===== config.mk =====
export PLATFORM = asap7
export DESIGN_NAME = clk_div_frac_multi_flat
export DESIGN_NICKNAME = d
export VERILOG_FILES = /design/src/rtl/clk_div_frac_multi_if.sv /design/src/rtl/clk_div_frac_multi.sv /design/src/flat_wrapper.sv
export SDC_FILE = /design/constraint.sdc
export NUM_CORES = 1
export LEC_CHECK = 0
export ABC_CLOCK_PERIOD_IN_PS = 1755
export BUFFER_PORTS_ARGS = -buffer_cell BUFx2_ASAP7_75t_R
export CAP_MARGIN = 20
export CORE_MARGIN = 1.5
export CORE_UTILIZATION = 50
export CORNER = WC
export CTS_CLUSTER_DIAMETER = 8
export DETAILED_ROUTE_END_ITERATION = 16
export GPL_ROUTABILITY_DRIVEN = 0
export PLACE_DENSITY = 0.78
export SKIP_CTS_REPAIR_TIMING = 1
export SYNTH_ARGS = -nofsm -noshare
export SYNTH_HDL_FRONTEND = slang
export SYNTH_SLANG_ARGS = --single-unit
export TNS_END_PERCENT = 10

===== constraint.sdc =====
# times in ps, capacitances in fF
create_clock -name clk_i -period 1755 [get_ports clk_i]
set_input_delay 351 -clock clk_i [delete_from_list [all_inputs] [get_ports clk_i]]
set_output_delay 351 -clock clk_i [all_outputs]
set_load 0.5 [all_outputs]

===== src/rtl/clk_div_frac_multi_if.sv =====
// Configuration and output bundle of the multi-channel fractional clock divider.
// Master drives configuration requests; slave is the divider.
interface clk_div_frac_multi_if #(
  parameter int NUM_CH     = 4,
  parameter int DIV_WIDTH  = 12,
  parameter int FRAC_WIDTH = 8
);
  localparam int CH_W = (NUM_CH > 1) ? $clog2(NUM_CH) : 1;

  logic                  cfg_valid_i;
  logic                  cfg_ready_o;
  logic [CH_W-1:0]       cfg_ch_i;
  logic                  cfg_en_i;
  logic [DIV_WIDTH-1:0]  cfg_div_int_i;
  logic [FRAC_WIDTH-1:0] cfg_div_frac_i;
  logic                  cfg_err_o;
  logic [NUM_CH-1:0]     clk_o;
  logic [NUM_CH-1:0]     locked_o;

  modport master (
    output cfg_valid_i, cfg_ch_i, cfg_en_i, cfg_div_int_i, cfg_div_frac_i,
    input  cfg_ready_o, cfg_err_o, clk_o, locked_o
  );

  modport slave (
    input  cfg_valid_i, cfg_ch_i, cfg_en_i, cfg_div_int_i, cfg_div_frac_i,
    output cfg_ready_o, cfg_err_o, clk_o, locked_o
  );
endinterface


===== src/rtl/clk_div_frac_multi.sv =====
// Multi-channel dual-modulus clock divider: each channel averages div_int + div_frac/2^FRAC_WIDTH
// system cycles per output period; new settings are staged in a shadow and applied at a period end.
module clk_div_frac_multi #(
  parameter int NUM_CH     = 4,
  parameter int DIV_WIDTH  = 12,
  parameter int FRAC_WIDTH = 8
) (
  input  logic               clk_i,
  input  logic               srst_i,
  clk_div_frac_multi_if.slave bus
);
  localparam int CH_W = (NUM_CH > 1) ? $clog2(NUM_CH) : 1;
  localparam int PW   = DIV_WIDTH + 1;
  localparam logic [CH_W:0] CH_LIMIT = (CH_W + 1)'(NUM_CH);

  logic              ch_oob;
  logic              sel_pending;
  logic              bad_req;
  logic              accept;
  logic              reject;
  logic              err_q;
  logic [NUM_CH-1:0] pending_vec;

  always_comb begin
    sel_pending = 1'b0;
    for (int i = 0; i < NUM_CH; i++) begin
      if (bus.cfg_ch_i == CH_W'(i)) sel_pending = pending_vec[i];
    end
  end

  // Ready is combinational on cfg_ch_i: a channel refuses new settings while one is still staged.
  assign ch_oob          = {1'b0, bus.cfg_ch_i} >= CH_LIMIT;
  assign bad_req         = ch_oob | (bus.cfg_en_i & (bus.cfg_div_int_i < DIV_WIDTH'(2)));
  assign bus.cfg_ready_o = ch_oob | ~sel_pending;
  assign accept          = bus.cfg_valid_i & bus.cfg_ready_o & ~bad_req;
  assign reject          = bus.cfg_valid_i & bus.cfg_ready_o & bad_req;
  assign bus.cfg_err_o   = err_q;

  always_ff @(posedge clk_i) begin
    if (srst_i) err_q <= 1'b0;
    else        err_q <= reject;
  end

  for (genvar g = 0; g < NUM_CH; g++) begin : g_ch
    logic                  act_en, sh_en, pending, arm, clk_q, locked_q;
    logic [DIV_WIDTH-1:0]  act_int, sh_int;
    logic [FRAC_WIDTH-1:0] act_frac, sh_frac, acc;
    logic [PW-1:0]         count, period, p_next, count_inc, hi_len;
    logic [FRAC_WIDTH:0]   frac_sum;
    logic                  boundary, apply, hit;

    always_comb begin
      hit       = accept & (bus.cfg_ch_i == CH_W'(g));
      boundary  = ~act_en | (count == period - PW'(1));
      apply     = boundary & pending;
      frac_sum  = apply ? {1'b0, sh_frac} : ({1'b0, acc} + {1'b0, act_frac});
      p_next    = (apply ? {1'b0, sh_int} : {1'b0, act_int}) + PW'(frac_sum[FRAC_WIDTH]);
      count_inc = count + PW'(1);
      hi_len    = period - (period >> 1);
    end

    always_ff @(posedge clk_i) begin
      if (srst_i) begin
        act_en   <= 1'b0;
        act_int  <= DIV_WIDTH'(2);
        act_frac <= '0;
        sh_en    <= 1'b0;
        sh_int   <= DIV_WIDTH'(2);
        sh_frac  <= '0;
        pending  <= 1'b0;
        arm      <= 1'b0;
        count    <= '0;
        period   <= PW'(2);
        acc      <= '0;
        clk_q    <= 1'b0;
        locked_q <= 1'b0;
      end else begin
        if (apply) begin
          pending  <= 1'b0;
          act_en   <= sh_en;
          act_int  <= sh_int;
          act_frac <= sh_frac;
          count    <= '0;
          if (sh_en) begin
            acc    <= frac_sum[FRAC_WIDTH-1:0];
            period <= p_next;
            clk_q  <= 1'b1;
            arm    <= 1'b1;
          end else begin
            acc      <= '0;
            clk_q    <= 1'b0;
            locked_q <= 1'b0;
            arm      <= 1'b0;
          end
        end else if (act_en) begin
          if (boundary) begin
            count  <= '0;
            acc    <= frac_sum[FRAC_WIDTH-1:0];
            period <= p_next;
            clk_q  <= 1'b1;
            if (arm) begin
              locked_q <= 1'b1;
              arm      <= 1'b0;
            end
          end else begin
            count <= count_inc;
            clk_q <= (count_inc < hi_len);
          end
        end
        // NOTE: this sits after the boundary logic on purpose; with non-blocking
        // assignments the last write wins, so an acceptance on the same edge as a
        // period end leaves locked_q cleared.
        if (hit) begin
          sh_en    <= bus.cfg_en_i;
          pending  <= 1'b1;
          locked_q <= 1'b0;
          if (bus.cfg_en_i) begin
            sh_int  <= bus.cfg_div_int_i;
            sh_frac <= bus.cfg_div_frac_i;
          end
        end
      end
    end

    assign pending_vec[g]  = pending;
    assign bus.clk_o[g]    = clk_q;
    assign bus.locked_o[g] = locked_q;
  end

endmodule


===== src/flat_wrapper.sv =====
// flat-port wrapper written by rule: the top's interface ports become plain ports
module clk_div_frac_multi_flat 
#(
  parameter int NUM_CH     = 4,
  parameter int DIV_WIDTH  = 12,
  parameter int FRAC_WIDTH = 8
)
  (clk_i, srst_i, bus_cfg_valid_i, bus_cfg_ch_i, bus_cfg_en_i, bus_cfg_div_int_i, bus_cfg_div_frac_i, bus_cfg_ready_o, bus_cfg_err_o, bus_clk_o, bus_locked_o);
  clk_div_frac_multi_if #(.NUM_CH(NUM_CH), .DIV_WIDTH(DIV_WIDTH), .FRAC_WIDTH(FRAC_WIDTH)) bus_i ();
  input  logic clk_i;
  input  logic srst_i;
  input wire logic [$bits(bus_i.cfg_valid_i)-1:0] bus_cfg_valid_i;
  input wire logic [$bits(bus_i.cfg_ch_i)-1:0] bus_cfg_ch_i;
  input wire logic [$bits(bus_i.cfg_en_i)-1:0] bus_cfg_en_i;
  input wire logic [$bits(bus_i.cfg_div_int_i)-1:0] bus_cfg_div_int_i;
  input wire logic [$bits(bus_i.cfg_div_frac_i)-1:0] bus_cfg_div_frac_i;
  output wire logic [$bits(bus_i.cfg_ready_o)-1:0] bus_cfg_ready_o;
  output wire logic [$bits(bus_i.cfg_err_o)-1:0] bus_cfg_err_o;
  output wire logic [$bits(bus_i.clk_o)-1:0] bus_clk_o;
  output wire logic [$bits(bus_i.locked_o)-1:0] bus_locked_o;
  assign bus_i.cfg_valid_i = bus_cfg_valid_i;
  assign bus_i.cfg_ch_i = bus_cfg_ch_i;
  assign bus_i.cfg_en_i = bus_cfg_en_i;
  assign bus_i.cfg_div_int_i = bus_cfg_div_int_i;
  assign bus_i.cfg_div_frac_i = bus_cfg_div_frac_i;
  assign bus_cfg_ready_o = bus_i.cfg_ready_o;
  assign bus_cfg_err_o = bus_i.cfg_err_o;
  assign bus_clk_o = bus_i.clk_o;
  assign bus_locked_o = bus_i.locked_o;
  clk_div_frac_multi #(.NUM_CH(NUM_CH), .DIV_WIDTH(DIV_WIDTH), .FRAC_WIDTH(FRAC_WIDTH)) u_core (.clk_i(clk_i), .srst_i(srst_i), .bus(bus_i));
endmodule

* Word level (Yosys, flattened, before mapping) *
Index checks and enable logic that the tools add are counted.

word-level totals
  bits of input ports = 26
  output and inout bits = 10
  bits in registers = 321

cells by class
  $add $sub $neg = 20
  mux-type cells = 104
  $lt $le $gt $ge = 5
  equality and inequality tests = 15
  reductions and logical operators = 41
  bitwise logic cells = 22

operators with widths
  operator                                                                       count
  13-bit 2-to-1 mux                                                              20
  8-bit 2-to-1 mux                                                               16
  1-bit 2-to-1 mux                                                               60
  13-bit by 1-bit adder with 13-bit output                                       4
  13-bit by 1-bit adder with 13-bit output, second input constant                4
  13-bit equality test                                                           4
  13-bit less-than comparator                                                    4
  13-bit by 1-bit subtractor with 13-bit output, second input constant           4
  13-bit by 12-bit subtractor with 13-bit output                                 4
  12-bit 2-to-1 mux                                                              4
  8-bit by 8-bit adder with 9-bit output                                         4
  9-bit 2-to-1 mux                                                               4
  2-bit nonzero test                                                             16
  2-bit AND reduction                                                            8
  4-bit AND reduction                                                            4
  2-bit OR reduction                                                             8
  1-bit bitwise AND                                                              12
  12-bit by 2-bit less-than comparator with 1-bit output, second input constant  1
  3-bit AND reduction                                                            4
  2-bit by 1-bit inequality test with 1-bit output, second input constant        4
  2-bit inequality test, second input constant                                   4
  1-bit NOT                                                                      6
  2-bit equality test, second input constant                                     2
  1-bit OR                                                                       4
  2 further kinds                                                                2

* Depth between registers and ports, before layout *
Gate-level depths: netlist (run 1).

  depth after elaboration = 10
  mapped depth = 19
  mapped depth without buffers = 18

* Least setup slack after synthesis (run 1) *
No wires, ideal clock.

  path type = flip-flop to flip-flop
  start point = register u_core.g_ch[1].act_frac[0]
  end point = register u_core.g_ch[1].period[12]
  stages on the path, launching flop included = 19
  path slack = 849.8 ps
  setup time = 29.9 ps
  arrival = 875.3 ps
  cells stage by stage = DFFHQNx1 > OR2x2 > FAx1 > INVx1 > FAx1 > INVx1 > MAJx2 > MAJx2 > MAJx2 > MAJx2 > FAx1 > INVx1 > OR3x1 > OR2x2 > OR3x1 > OR5x1 > OR3x1 > OR3x1 > AOI21x1

between the ends
  word-level cells in the longest chain between the ends = 6

RTL lines
  item                                        RTL line                  text
  start: declaration                          clk_div_frac_multi.sv:47  logic [FRAC_WIDTH-1:0] act_frac, sh_frac, acc;
  start signal: assignment                    clk_div_frac_multi.sv:82  act_frac <= sh_frac;
  8-bit by 8-bit adder with 9-bit output *    clk_div_frac_multi.sv:56  frac_sum = apply ? {1'b0, sh_frac} : ({1'b0, acc} + {1'b0, act_frac});
  9-bit 2-to-1 mux *                          clk_div_frac_multi.sv:56
  13-bit by 1-bit adder with 13-bit output *  clk_div_frac_multi.sv:57  p_next = (apply ? {1'b0, sh_int} : {1'b0, act_int}) + PW'(frac_sum[FRAC_WIDTH]);
  13-bit 2-to-1 mux                           clk_div_frac_multi.sv:96  if (boundary) begin
  13-bit 2-to-1 mux                           clk_div_frac_multi.sv:95  end else if (act_en) begin
  13-bit 2-to-1 mux *                         clk_div_frac_multi.sv:78  if (apply) begin
  end signal: assignment                      clk_div_frac_multi.sv:86  period <= p_next;
  end signal: assignment                      clk_div_frac_multi.sv:99  period <= p_next;
  end: declaration                            clk_div_frac_multi.sv:48  logic [PW-1:0] count, period, p_next, count_inc, hi_len;

Mark *: on every way between the ends. The rest lies on a longest branch, timed or not. The select of a mux whose other input is x is not followed.
A chain may end at the register's enable or synchronous reset.

* Worst setup path in the final report (run 1) *
  start point = register u_core.g_ch[1].period[0]
  end point = register u_core.g_ch[1].period[12]

between the ends
  word-level cells in the longest chain between the ends = 9

RTL lines
  item                                                   RTL line                                            text
  13-bit by 1-bit subtractor with 13-bit output *        clk_div_frac_multi.sv:54                            boundary = ~act_en | (count == period - PW'(1));
  13-bit equality test *                                 clk_div_frac_multi.sv:54
  1-bit OR *                                             clk_div_frac_multi.sv:54
  1-bit bitwise AND                                      clk_div_frac_multi.sv:55                            apply = boundary & pending;
  12-bit 2-to-1 mux or 9-bit 2-to-1 mux (tied branches)  clk_div_frac_multi.sv:57, clk_div_frac_multi.sv:56
  13-bit by 1-bit adder with 13-bit output               clk_div_frac_multi.sv:57
  13-bit 2-to-1 mux                                      clk_div_frac_multi.sv:96
  13-bit 2-to-1 mux                                      clk_div_frac_multi.sv:95
  13-bit 2-to-1 mux                                      clk_div_frac_multi.sv:78

Marked as above.

==> results by group, run 1 <==
Pwr
  – Leakage dissipation: about 4000 nW
  – Int Pwr: 294 µW
  – Peak VDD IR: 0.814 mV
  – Clock power frac: a little over 40%
  – Net switching power: approximately 110 µW
  – Sw Share: a little over a quarter
  – Pwr Density: ~1400 mW/mm²
  – Combinational share of power: roughly an eighth
  – Reg power frac: 46.3%

Worst setup path
  – Reg2Reg Depth: 11
  – Worst EP required: 1868 ps
  – Crit-path cells: AND4x1 > AND4x1 > AO211x2 > AO221x1 > OA31x2 > NOR2x1 > OR3x1 > OR5x1 > OR3x1 > OR3x1 > AOI21x1
  – Critical path buffers and inverters: 0
  – CP most frequent cell: OR3x1
  – Critical path capture point type: register
  – Register-to-register path setup slack: between 700 and 800 ps
  – Worst reg2reg path endpoint: u_core.g_ch[1].period[12]
  – Crit path from: u_core.g_ch[1].period[0]
  – Critical-path top delay cell: DFFHQNx1
  – R2r startpoint: u_core.g_ch[1].period[0]
  – Critical Path Fanout Max: 26
  – Crit Path Category: register to register
  – Startpoint Class: register
  – Crit path max-delay family: simple AND/OR/NAND/NOR gates
  – Critical Path End: u_core.g_ch[1].period[12]
  – CP max stage delay: between 100 and 150 ps
  – CP arrival: 1132 ps
  – WP depth: 11

Flow run
  – Max Cap Viol: 0

Run status
  – Status: finished clean

Clock tree
  – CTS root buf: BUFx8
  – Clk Latency, worst-skew pair: 144 ps
  – Clk pin slew, worst setup/hold paths: 23 ps
  – Htree depth: 1
  – CTS buffer count: 25
  – CTS max path bufs: 3
  – Sink Count: ~320
  – CTS tree: built

Synth
  – Distinct cell type count after synthesis: 47
  – Largest cells by area after synthesis: DFFHQNx1 32%, XNOR2x2 8.0%, BUFx2 7.4%
  – Ys async rst share: 0%
  – Mapped cell area: about 290 µm²
  – Syn avg cell area: about 0.13 µm²
  – Yosys Warn Count: 1
  – Sequential-to-total area share from yosys stat: 32.2%
  – Post-synth top area share: about a third
  – Mapped Cells: ~2300
  – Synth area leader: DFFHQNx1
  – Net Count, Synth: between 2000 and 2500
  – Flops & latches, synth: around 320
  – Main synth FF type: DFFHQNx1

Detailed routing
  – Pre-antenna DRT Iters: 4
  – Final wirelength: between 5000 and 6000 µm
  – Routed vias: between 15000 and 20000
  – Wirelength per Cell: 2.35 µm
  – Drt via density: 8.24
  – # DRC: 0
  – Initial detailed-routing violation count: 531
  – Post-route ant nets: 0

STA
  – Fin crit period: approximately 1000 ps
  – Fmax: just under 1 GHz
  – Setup_tns: 0 ps
  – Tcrit/Tclk final: between 50% and 60%
  – Worst Tran Pin Value: 270 ps
  – Final setup vio count: 0
  – Final hold violations: 0
  – Slew margin rel.: roughly 16%
  – Min Hold Slack: 89.0 ps
  – Unrepaired setup endpoints after global routing: false
  – Worst Skew: 19.1 ps
  – Slew Viols, Final: 0

Global route
  – M2 Track Usage GR: roughly 20%
  – Total global-route track usage: under 10%
  – Grt ovf: 0
  – GR Util M3: 18.3%
  – GR Util M4: about 1.2%
  – Largest net degree at the start of global routing: about 110
  – First-pass GRT wire length: 8460 µm
  – Grt peak-use layer: M2
  – Vias in the first global route: around 17000

Floorplanning
  – FP Rows: 88
  – Die Footprint: 736 µm²
  – Core area: around 570 µm²
  – Initial core utilization: 50.9%
  – Die width: around 27 µm
  – Die height: approximately 27 µm
  – I/O Pins: 36

Layout
  – # fillers: 2670
  – Share of layout cells above drive strength 1: around a third
  – FF/Latch Area: 93.6 µm²
  – Multi-input logic area: about 170 µm²
  – Area growth, synth to finish: -0.821%
  – Nets@finish: 2098
  – Antenna diodes: 0

Placed design
  – Post-DP HPWL: between 3000 and 4000 µm
  – # port buffers: 35

Hold path
  – Cell count of the worst hold path: 1
  – Hold Path Class: register to register
## synthesized netlist by cell type, types with 19 or more instances
master	instances
AND3x1	80
INVx1	167
OR2x2	43
XNOR2x2	145
BUFx2	297
DFFHQNx1	321
OR3x1	92
AO21x1	155
AOI21x1	46
AO22x1	20
AOI211x1	20
AO32x1	27
AND2x2	91
OAI21x1	30
AO221x1	21
NAND2x1	192
MAJx2	30
OA211x2	175
OR4x1	29
OA21x2	51
NOR2x1	78
FAx1	19
XOR2x2	50
## worst min-delay path by stage
| stage | startpoint | end |
|---|---|---|
| after floorplan | u_core.g_ch[1].act_frac[0] | u_core.g_ch[1].act_frac[0] |
| after global placement | u_core.g_ch[1].act_frac[0] | u_core.g_ch[1].act_frac[0] |
| after detailed placement | u_core.g_ch[1].act_frac[0] | u_core.g_ch[1].act_frac[0] |
| after CTS | u_core.g_ch[1].act_frac[0] | u_core.g_ch[1].act_frac[0] |
| after global routing | u_core.g_ch[1].act_frac[0] | u_core.g_ch[1].act_frac[0] |
| final | u_core.g_ch[1].act_frac[0] | u_core.g_ch[1].act_frac[0] |
## power by group through the flow
stage          clock, mW  sequential (mW)  combinational [mW]
2_1_floorplan          0            0.190              0.0522
3_3_place_gp           0            0.193              0.0494
3_5_place_dp           0            0.193              0.0500
4_1_cts            0.168            0.188              0.0503
5_1_grt            0.174            0.188              0.0526
6_report           0.167            0.188              0.0504
## stage by stage
step                cells  total power [mW]  setup slack (ps)  utilization (%)  cell area, µm²
finish               2247             0.405               736             50.5             289
CTS                  2247             0.406               744             50.5             289
detailed placement   2202             0.243               756             48.2             276
global route         2247             0.415               700             50.5             289
floorplan            2295             0.242               850                -             291
global placement     2202             0.243               775             48.2             276
## layer usage
metal	share of wire [%]	wire, µm
M2	38	2020
M3	52	2730
M4	8.3	440
M5	1.6	86
M6	0	0
M7	0	0
## sequential cells by signal (all words and copies together) (netlist names), 32 cells and up
| name | flops |
|---|---|
| u_core.g_ch.count | 52 |
| u_core.g_ch.sh_int | 48 |
| u_core.g_ch.act_int | 48 |
| u_core.g_ch.acc | 32 |
| u_core.g_ch.period | 52 |
| u_core.g_ch.act_frac | 32 |
| u_core.g_ch.sh_frac | 32 |
## layout make-up
type	instances	area share [%]
clock inverter	15	1.45
sequential	321	32.4
multi-input combinational	1491	57.6
timing repair buffer	47	1.23
clock buffer	30	2.95
tap	176	1.78
inverter	167	2.55
## layout by cell type, fill, tap and decap left out, drive strengths merged, types with 29 or more instances in the layout
cell type	Yosys	routed
NOR2	78	78
OR4	29	29
AOI21	46	46
OA211	175	175
NAND2	192	192
MAJ	30	30
AO21	156	156
XOR2	50	50
AND2	91	91
DFFHQN	321	321
OR2	46	46
INV	167	173
OR3	92	92
OA21	51	51
AND3	81	81
BUF	316	77
OAI21	30	30
XNOR2	146	146
## kinds of logic (layout without fill, tap and decap cells)
logic type	after synthesis	after routing	share of synthesized area, %
compound gates	583	583	23.0
buf+inv	483	259	10.7
fa+ha+maj	49	49	2.68
simple gates	663	663	20.7
flops	321	321	32.2
xor+xnor	196	196	10.8
Power figures use the tool's default switching activity.
==> run 2, diff against run 1 <==
--- a/config.mk
+++ b/config.mk
@@ -5,7 +5,7 @@
 export SDC_FILE = /design/constraint.sdc
 export NUM_CORES = 1
 export LEC_CHECK = 0
-export ABC_CLOCK_PERIOD_IN_PS = 1755
+export ABC_CLOCK_PERIOD_IN_PS = 930
 export BUFFER_PORTS_ARGS = -buffer_cell BUFx2_ASAP7_75t_R
 export CAP_MARGIN = 20
 export CORE_MARGIN = 1.5
@@ -14,7 +14,7 @@
 export CTS_CLUSTER_DIAMETER = 8
 export DETAILED_ROUTE_END_ITERATION = 16
 export GPL_ROUTABILITY_DRIVEN = 0
-export PLACE_DENSITY = 0.78
+export PLACE_DENSITY = 0.81
 export SKIP_CTS_REPAIR_TIMING = 1
 export SYNTH_ARGS = -nofsm -noshare
 export SYNTH_HDL_FRONTEND = slang
==> constraint.sdc (replaced) <==
# times in ps, capacitances in fF
create_clock -name clk_i -period 930 [get_ports clk_i]
set_input_delay 186 -clock clk_i [delete_from_list [all_inputs] [get_ports clk_i]]
set_output_delay 186 -clock clk_i [all_outputs]
set_load 0.5 [all_outputs]
==> run 2 against run 1 <==
Worst setup slack lost 700 ps. Combinational power grew 91%. Core utilization grew 0.58 points. Flip-flop and latch count is the same. Global-route usage grew 0.21 points. Design area grew 1.1%. Hold slack lost 1.6 ps. Routed wire length grew 2.4%. Clock skew shrank 4.6 ps. Die area is the same. Clock power grew 86%. Critical path type unchanged.
==> results by group, run 2 (synthesis results as in run 1) <==
Worst setup path
  – Crit Path Category: register to register
  – Critical-path top delay cell: DFFHQNx1
  – CP most frequent cell: MAJx2
  – CP arrival: 1009 ps (-123 ps)
  – R2r startpoint: u_core.g_ch[2].act_frac[0]
  – Critical path capture point type: register
  – Register-to-register path setup slack: 32 ps (-705 ps)
  – Critical path buffers and inverters: 3 (+3)
  – Reg2Reg Depth: 17 (+6)
  – Crit path max-delay family: simple AND/OR/NAND/NOR gates
  – CP max stage delay: 95 ps (-45 ps)
  – Startpoint Class: register
  – Crit-path cells: OR2x2 > FAx1 > INVx1 > FAx1 > INVx1 > FAx1 > INVx1 > MAJx2 > MAJx2 > MAJx2 > MAJx2 > OR3x1 > OR3x1 > OR4x1 > OR3x1 > XOR2x2 > OA211x2
  – Worst reg2reg path endpoint: u_core.g_ch[2].period[11]
  – Worst EP required: 1040 ps (-828 ps)
  – Critical Path Fanout Max: 4 (-85%)

Floorplanning
  – Die height: 27.1 µm (unchanged)
  – Die width: 27.1 µm (unchanged)
  – FP Rows: 88 (unchanged)
  – I/O Pins: 36 (unchanged)
  – Die Footprint: 736 µm² (unchanged)
  – Core area: 572 µm² (unchanged)
  – Initial core utilization: 50.9% (unchanged)

Layout
  – Nets@finish: 2146 (+2.3%)
  – Top Registers: u_core.g_ch.count: 52 flops, u_core.g_ch.period: 52 flops
  – Antenna diodes: 0 (unchanged)
  – Most frequent cells in the layout: 321 x DFFHQNx1, 192 x NAND2x1, 175 x OA211x2, 166 x INVx1, 155 x AO21x1
  – Share of layout cells above drive strength 1: 35.6% (+1.5 points)
  – Area growth, synth to finish: 0.316%
  – Leading cell type in the layout, fill and taps excluded: DFFHQNx1
  – Final Cell Area: 292 µm² (+1.1%)

STA
  – Fin crit period: 898 ps (-120 ps)
  – Worst Tran Pin Value: 270 ps (+0.0812 ps)
  – Final hold violations: 0 (unchanged)
  – Worst Skew: 14.5 ps (-4.57 ps)
  – Slew Viols, Final: 0 (unchanged)
  – Unrepaired setup endpoints after global routing: false
  – Slew margin rel.: 15.6% (-0.025 points)
  – Fmax: 1.11 GHz (+13%)
  – Tcrit/Tclk final: 96.6% (+39 points)
  – Setup_tns: 0 ps (unchanged)
  – Final setup vio count: 0 (unchanged)

Clock tree
  – Clk Latency, worst-skew pair: 136 ps (-8 ps)
  – CTS buffer count: 25 (unchanged)
  – CTS root buf: BUFx8
  – CTS tree: built
  – Sink Count: 321 (unchanged)
  – CTS max path bufs: 3 (unchanged)
  – Htree depth: 1 (unchanged)
  – Clk pin slew, worst setup/hold paths: 24 ps (about the same)

Hold path
  – Hold Path Class: register to register
  – Worst Hold Launch: u_core.g_ch[1].locked_q
  – Worst Hold Endpoint: u_core.g_ch[1].locked_q
  – Cell count of the worst hold path: 1 (unchanged)

Placed design
  – # port buffers: 35 (unchanged)
  – Placed inst area: 279 µm² (+1.2%)
  – Post-DP HPWL: 3800 µm (+4.6%)

Pwr
  – Pwr Density: 2600 mW/mm² (+85%)
  – Reg power frac: 46.4% (about the same)
  – Clock power frac: 40.9% (-0.3 points)
  – Sw Share: 25.6% (-0.96 points)
  – Leakage dissipation: 4040 nW (+1.9%)
  – Combinational share of power: 12.7% (+0.3 points)
  – Peak VDD IR: 1.54 mV (+89%)
  – Net switching power: 194 µW (+80%)
  – Int Pwr: 560 µW (+91%)

Run status
  – Status: finished clean

Global route
  – Grt ovf: 0 (unchanged)
  – Total global-route track usage: 8.63% (+0.21 points)
  – GR Util M4: 1.62% (+0.38 points)
  – GR Util M3: 18.6% (+0.35 points)
  – Largest net degree at the start of global routing: 99 (-7.5%)
  – First-pass GRT wire length: 8660 µm (+2.4%)
  – Vias in the first global route: 17500 (+0.97%)
  – Grt peak-use layer: M2
  – M2 Track Usage GR: 20.0% (+0.14 points)

Detailed routing
  – Pre-antenna DRT Iters: 4 (unchanged)
  – Post-route ant nets: 0 (unchanged)
  – Drt via density: 8.26 (+0.21%)
  – Initial detailed-routing violation count: 455 (-14%)
  – M3 Routed Length: 2780 µm (+1.6%)
  – Final wirelength: 5410 µm (+2.4%)
  – Routed vias: 19000 (+2.4%)
  – WL M4: 515 µm (+17%)
  – Wirelength per Cell: 2.36 µm (+0.24%)
  – DRT M2 WL: 2020 µm (-0.15%)
  – # DRC: 0 (unchanged)

Flow run
  – Max Cap Viol: 0 (unchanged)
## run 2: cell types whose count changed in the layout (fill, tap and decap cells not counted), moves of 2 or more
cell,previous run,this run
BUFx2,45,91
BUFx3,0,2
BUFx6f,0,2
CKINVDCx11,2,0
CKINVDCx12,0,2
CKINVDCx14,2,0
CKINVDCx5p33,0,2
## run 2: final cells by class
| cell class | count | area, µm² |
|---|---|---|
| fillers | 2608 | 280 |
| well taps | 176 | 5.13 |
| flip-flops and latches | 321 | 93.6 |
| clock buffers | 33 | 9.16 |
| repair buffers | 95 | 7.19 |
| multi-input cells | 1491 | 166 |
| clock inverters | 12 | 3.24 |
| inverters | 167 | 7.35 |
## run 2: how the worst max path moves through the flow
stage                               startpoint                         to  slack, ps  cells after the start
floorplan           u_core.g_ch[1].act_frac[0]  u_core.g_ch[1].period[12]         25                     18
global placement         u_core.g_ch[1].acc[0]  u_core.g_ch[1].period[12]         34                     18
detailed placement       u_core.g_ch[1].acc[0]  u_core.g_ch[1].period[12]         21                     18
CTS                      u_core.g_ch[1].acc[0]  u_core.g_ch[1].period[12]         16                     18
global route        u_core.g_ch[2].act_frac[0]  u_core.g_ch[2].period[11]          5                     17
finish              u_core.g_ch[2].act_frac[0]  u_core.g_ch[2].period[11]         32                     17
## run 2: per-stage QoR
step	utilization, %	hold WS, ps	std cells	total power [mW]	setup slack [ps]
after floorplan	-	82.6	2295	0.454	24.8
after global placement	48.8	86.3	2247	0.457	34.1
after detailed placement	48.8	86.8	2247	0.458	21.1
after CTS	51.0	88.2	2292	0.760	16.3
after global routing	51.0	91.3	2295	0.776	5.27
final	51.0	87.4	2295	0.758	31.7
## run 2: power by group through the flow
stage,Clock (mW),Sequential [mW],Combinational [mW]
2_1_floorplan,0,0.358,0.0954
3_3_place_gp,0,0.362,0.0942
3_5_place_dp,0,0.363,0.0955
4_1_cts,0.312,0.352,0.0961
5_1_grt,0.322,0.353,0.101
6_report,0.310,0.352,0.0964
## run 2: metal layers
layer / vias to the layer above / part of all wire [%]
M5: 0 / 1.7
M3: 953 / 51
M7: - / 0
M4: 73 / 9.5
M6: 0 / 0
M2: 10600 / 37
M1: 7318 / -
==> run 3, diff against run 2 <==
--- a/config.mk
+++ b/config.mk
@@ -14,6 +14,7 @@
 export CTS_CLUSTER_DIAMETER = 8
 export DETAILED_ROUTE_END_ITERATION = 16
 export GPL_ROUTABILITY_DRIVEN = 0
+export MAX_ROUTING_LAYER = M5
 export PLACE_DENSITY = 0.81
 export SKIP_CTS_REPAIR_TIMING = 1
 export SYNTH_ARGS = -nofsm -noshare
==> run 3 against run 2 <==
Final cell count is 0.31% lower. Via count is 0.18% higher. Fmax is 1.3% lower. Clock skew is 1.2 ps higher. Power is 0.50% lower. Core utilization hardly changed. Critical path type unchanged. Critical endpoint is now u_core.g_ch[1].period[12].
==> results by group, run 3 (synthesis results as in run 1) <==
Run status
  – Status: finished clean

Clock tree
  – Sink Count: 321 (unchanged)
  – Clk Latency, worst-skew pair: 140 ps (+4 ps)
  – CTS max path bufs: 3 (unchanged)
  – Clk pin slew, worst setup/hold paths: 25 ps (about the same)
  – Htree depth: 1 (unchanged)
  – CTS root buf: BUFx8
  – CTS tree: built
  – CTS buffer count: 24 (-4.0%)

STA
  – Final Worst Setup Slack: 19.8 ps (-11.8 ps)
  – Worst Tran Pin Value: 252 ps (-17.7 ps)
  – Tcrit/Tclk final: 97.9% (+1.3 points)
  – Final setup vio count: 0 (unchanged)
  – Min Hold Slack: 88.0 ps (+0.570 ps)
  – Worst Skew: 15.8 ps (+1.24 ps)
  – Fin crit period: 910 ps (+11.8 ps)
  – Fmax: 1.10 GHz (-1.3%)
  – Slew margin rel.: 21.1% (+5.5 points)
  – Setup_tns: 0 ps (unchanged)
  – Final hold violations: 0 (unchanged)
  – Slew Viols, Final: 0 (unchanged)

Worst setup path
  – CP arrival: 1020 ps (+11 ps)
  – Crit Path Category: register to register
  – Reg2Reg Depth: 18 (+1)
  – Critical path capture point type: register
  – Worst EP required: 1039 ps (about the same)
  – Critical Path Fanout Max: 3 (-1)
  – Register-to-register path setup slack: 20 ps (-12 ps)
  – R2r startpoint: u_core.g_ch[1].acc[0]
  – Worst reg2reg path endpoint: u_core.g_ch[1].period[12]
  – Startpoint Class: register

Layout
  – Area growth, synth to finish: 0.326% (about the same)
  – Antenna diodes: 0 (unchanged)
  – Nets@finish: 2139 (-0.33%)
  – Most frequent cells in the layout: 321 x DFFHQNx1, 192 x NAND2x1, 175 x OA211x2, 166 x INVx1, 155 x AO21x1
  – Share of layout cells above drive strength 1: 35.4% (-0.21 points)
  – Final core utilization: 51.0% (about the same)
  – # fillers: 2581 (-1.0%)
  – Top Registers: u_core.g_ch.count: 52 flops, u_core.g_ch.period: 52 flops
  – Leading cell type in the layout, fill and taps excluded: DFFHQNx1

Detailed routing
  – Drt via density: 8.30 (+0.49%)
  – Initial detailed-routing violation count: 468 (+2.9%)
  – DRT M2 WL: 2070 µm (+2.7%)
  – Final wirelength: 5410 µm (unchanged)
  – M3 Routed Length: 2760 µm (-0.61%)
  – # DRC: 0 (unchanged)
  – Wirelength per Cell: 2.36 µm (+0.31%)
  – Pre-antenna DRT Iters: 4 (unchanged)
  – WL M4: 460 µm (-11%)
  – Post-route ant nets: 0 (unchanged)
  – Routed vias: 19000 (+0.18%)

Global route
  – Grt ovf: 0 (unchanged)
  – Vias in the first global route: 17300 (-0.94%)
  – First-pass GRT wire length: 8590 µm (-0.87%)
  – Largest net degree at the start of global routing: 80 (-19%)
  – Total global-route track usage: 11.2% (+2.5 points)

Floorplanning
  – Core area: 572 µm² (unchanged)
  – Initial core utilization: 50.9% (unchanged)
  – Die height: 27.1 µm (unchanged)
  – FP Rows: 88 (unchanged)
  – I/O Pins: 36 (unchanged)
  – Die width: 27.1 µm (unchanged)
  – Die Footprint: 736 µm² (unchanged)

Hold path
  – Cell count of the worst hold path: 1 (unchanged)
  – Worst Hold Endpoint: u_core.g_ch[1].locked_q
  – Hold Path Class: register to register
  – Worst Hold Launch: u_core.g_ch[1].locked_q

Flow run
  – Max Cap Viol: 0 (unchanged)

Placed design
  – Post-DP HPWL: 3760 µm (-1.1%)
  – # port buffers: 35 (unchanged)
  – Pre-CTS setup slack: 29.9 ps (+8.75 ps)

Pwr
  – Pwr Density: 2580 mW/mm² (-0.51%)
  – Final Power: 754 µW (-0.50%)
  – Leakage dissipation: 4030 nW (-0.25%)
  – Peak VDD IR: 1.26 mV (-18%)
-- run 3: where the power goes --
| group | internal, mW | switching, mW |
|---|---|---|
| Combinational | 0.0482 | 0.0456 |
| Sequential | 0.339 | 0.0121 |
| Clock | 0.163 | 0.143 |
-- run 3: worst max-delay path by stage --
| stage | cells past startpoint | end | startpoint | slack, ps |
|---|---|---|---|---|
| after CTS | 18 | u_core.g_ch[1].period[12] | u_core.g_ch[1].acc[0] | 12 |
| after global routing | 18 | u_core.g_ch[1].period[12] | u_core.g_ch[1].acc[0] | -3 |
| final | 18 | u_core.g_ch[1].period[12] | u_core.g_ch[1].acc[0] | 20 |
| after global placement | 18 | u_core.g_ch[1].period[12] | u_core.g_ch[1].acc[0] | 31 |
| after floorplan | 18 | u_core.g_ch[1].period[12] | u_core.g_ch[1].act_frac[0] | 25 |
| after detailed placement | 18 | u_core.g_ch[1].period[12] | u_core.g_ch[1].acc[0] | 30 |
-- run 3: layout make-up --
cell class	instances	area [µm²]	area share (%)
repair buffers	89	6.87	2.35
clock inverters	14	4.37	1.50
inverters	167	7.35	2.52
flip-flops and latches	321	93.6	32.1
clock buffers	30	8.37	2.87
multi-input cells	1491	166	57.0
well taps	176	5.13	1.76
-- run 3: per-layer routing --
layer  up-vias  part of all wire (%)  global-route usage [%]
M6           0                     0                       -
M7           -                     0                       -
M4          85                   8.5                    1.18
M5           0                   2.1                    1.28
M2       10600                    38                    20.6
M3        1029                    51                    18.2
M1        7304                     -                       -
-- run 3: critical path, stage by stage (launching register included) --
cell and delay [ps]:
DFFHQNx1 89, OR2x2 47, FAx1 32, INVx1 28
FAx1 34, INVx1 35, MAJx2 49, MAJx2 43
MAJx2 44, MAJx2 46, FAx1 44, INVx1 29
OR3x1 58, OR2x2 43, OR3x1 50, OR5x1 82
OR3x1 55, OR3x1 49, AOI21x1 20
-- run 3: per-stage QoR --
| stage | cell area (µm²) | cells |
|---|---|---|
| 2_1_floorplan | 291 | 2295 |
| 3_3_place_gp | 279 | 2241 |
| 3_5_place_dp | 279 | 2241 |
| 4_1_cts | 292 | 2285 |
| 5_1_grt | 292 | 2288 |
| 6_report | 292 | 2288 |
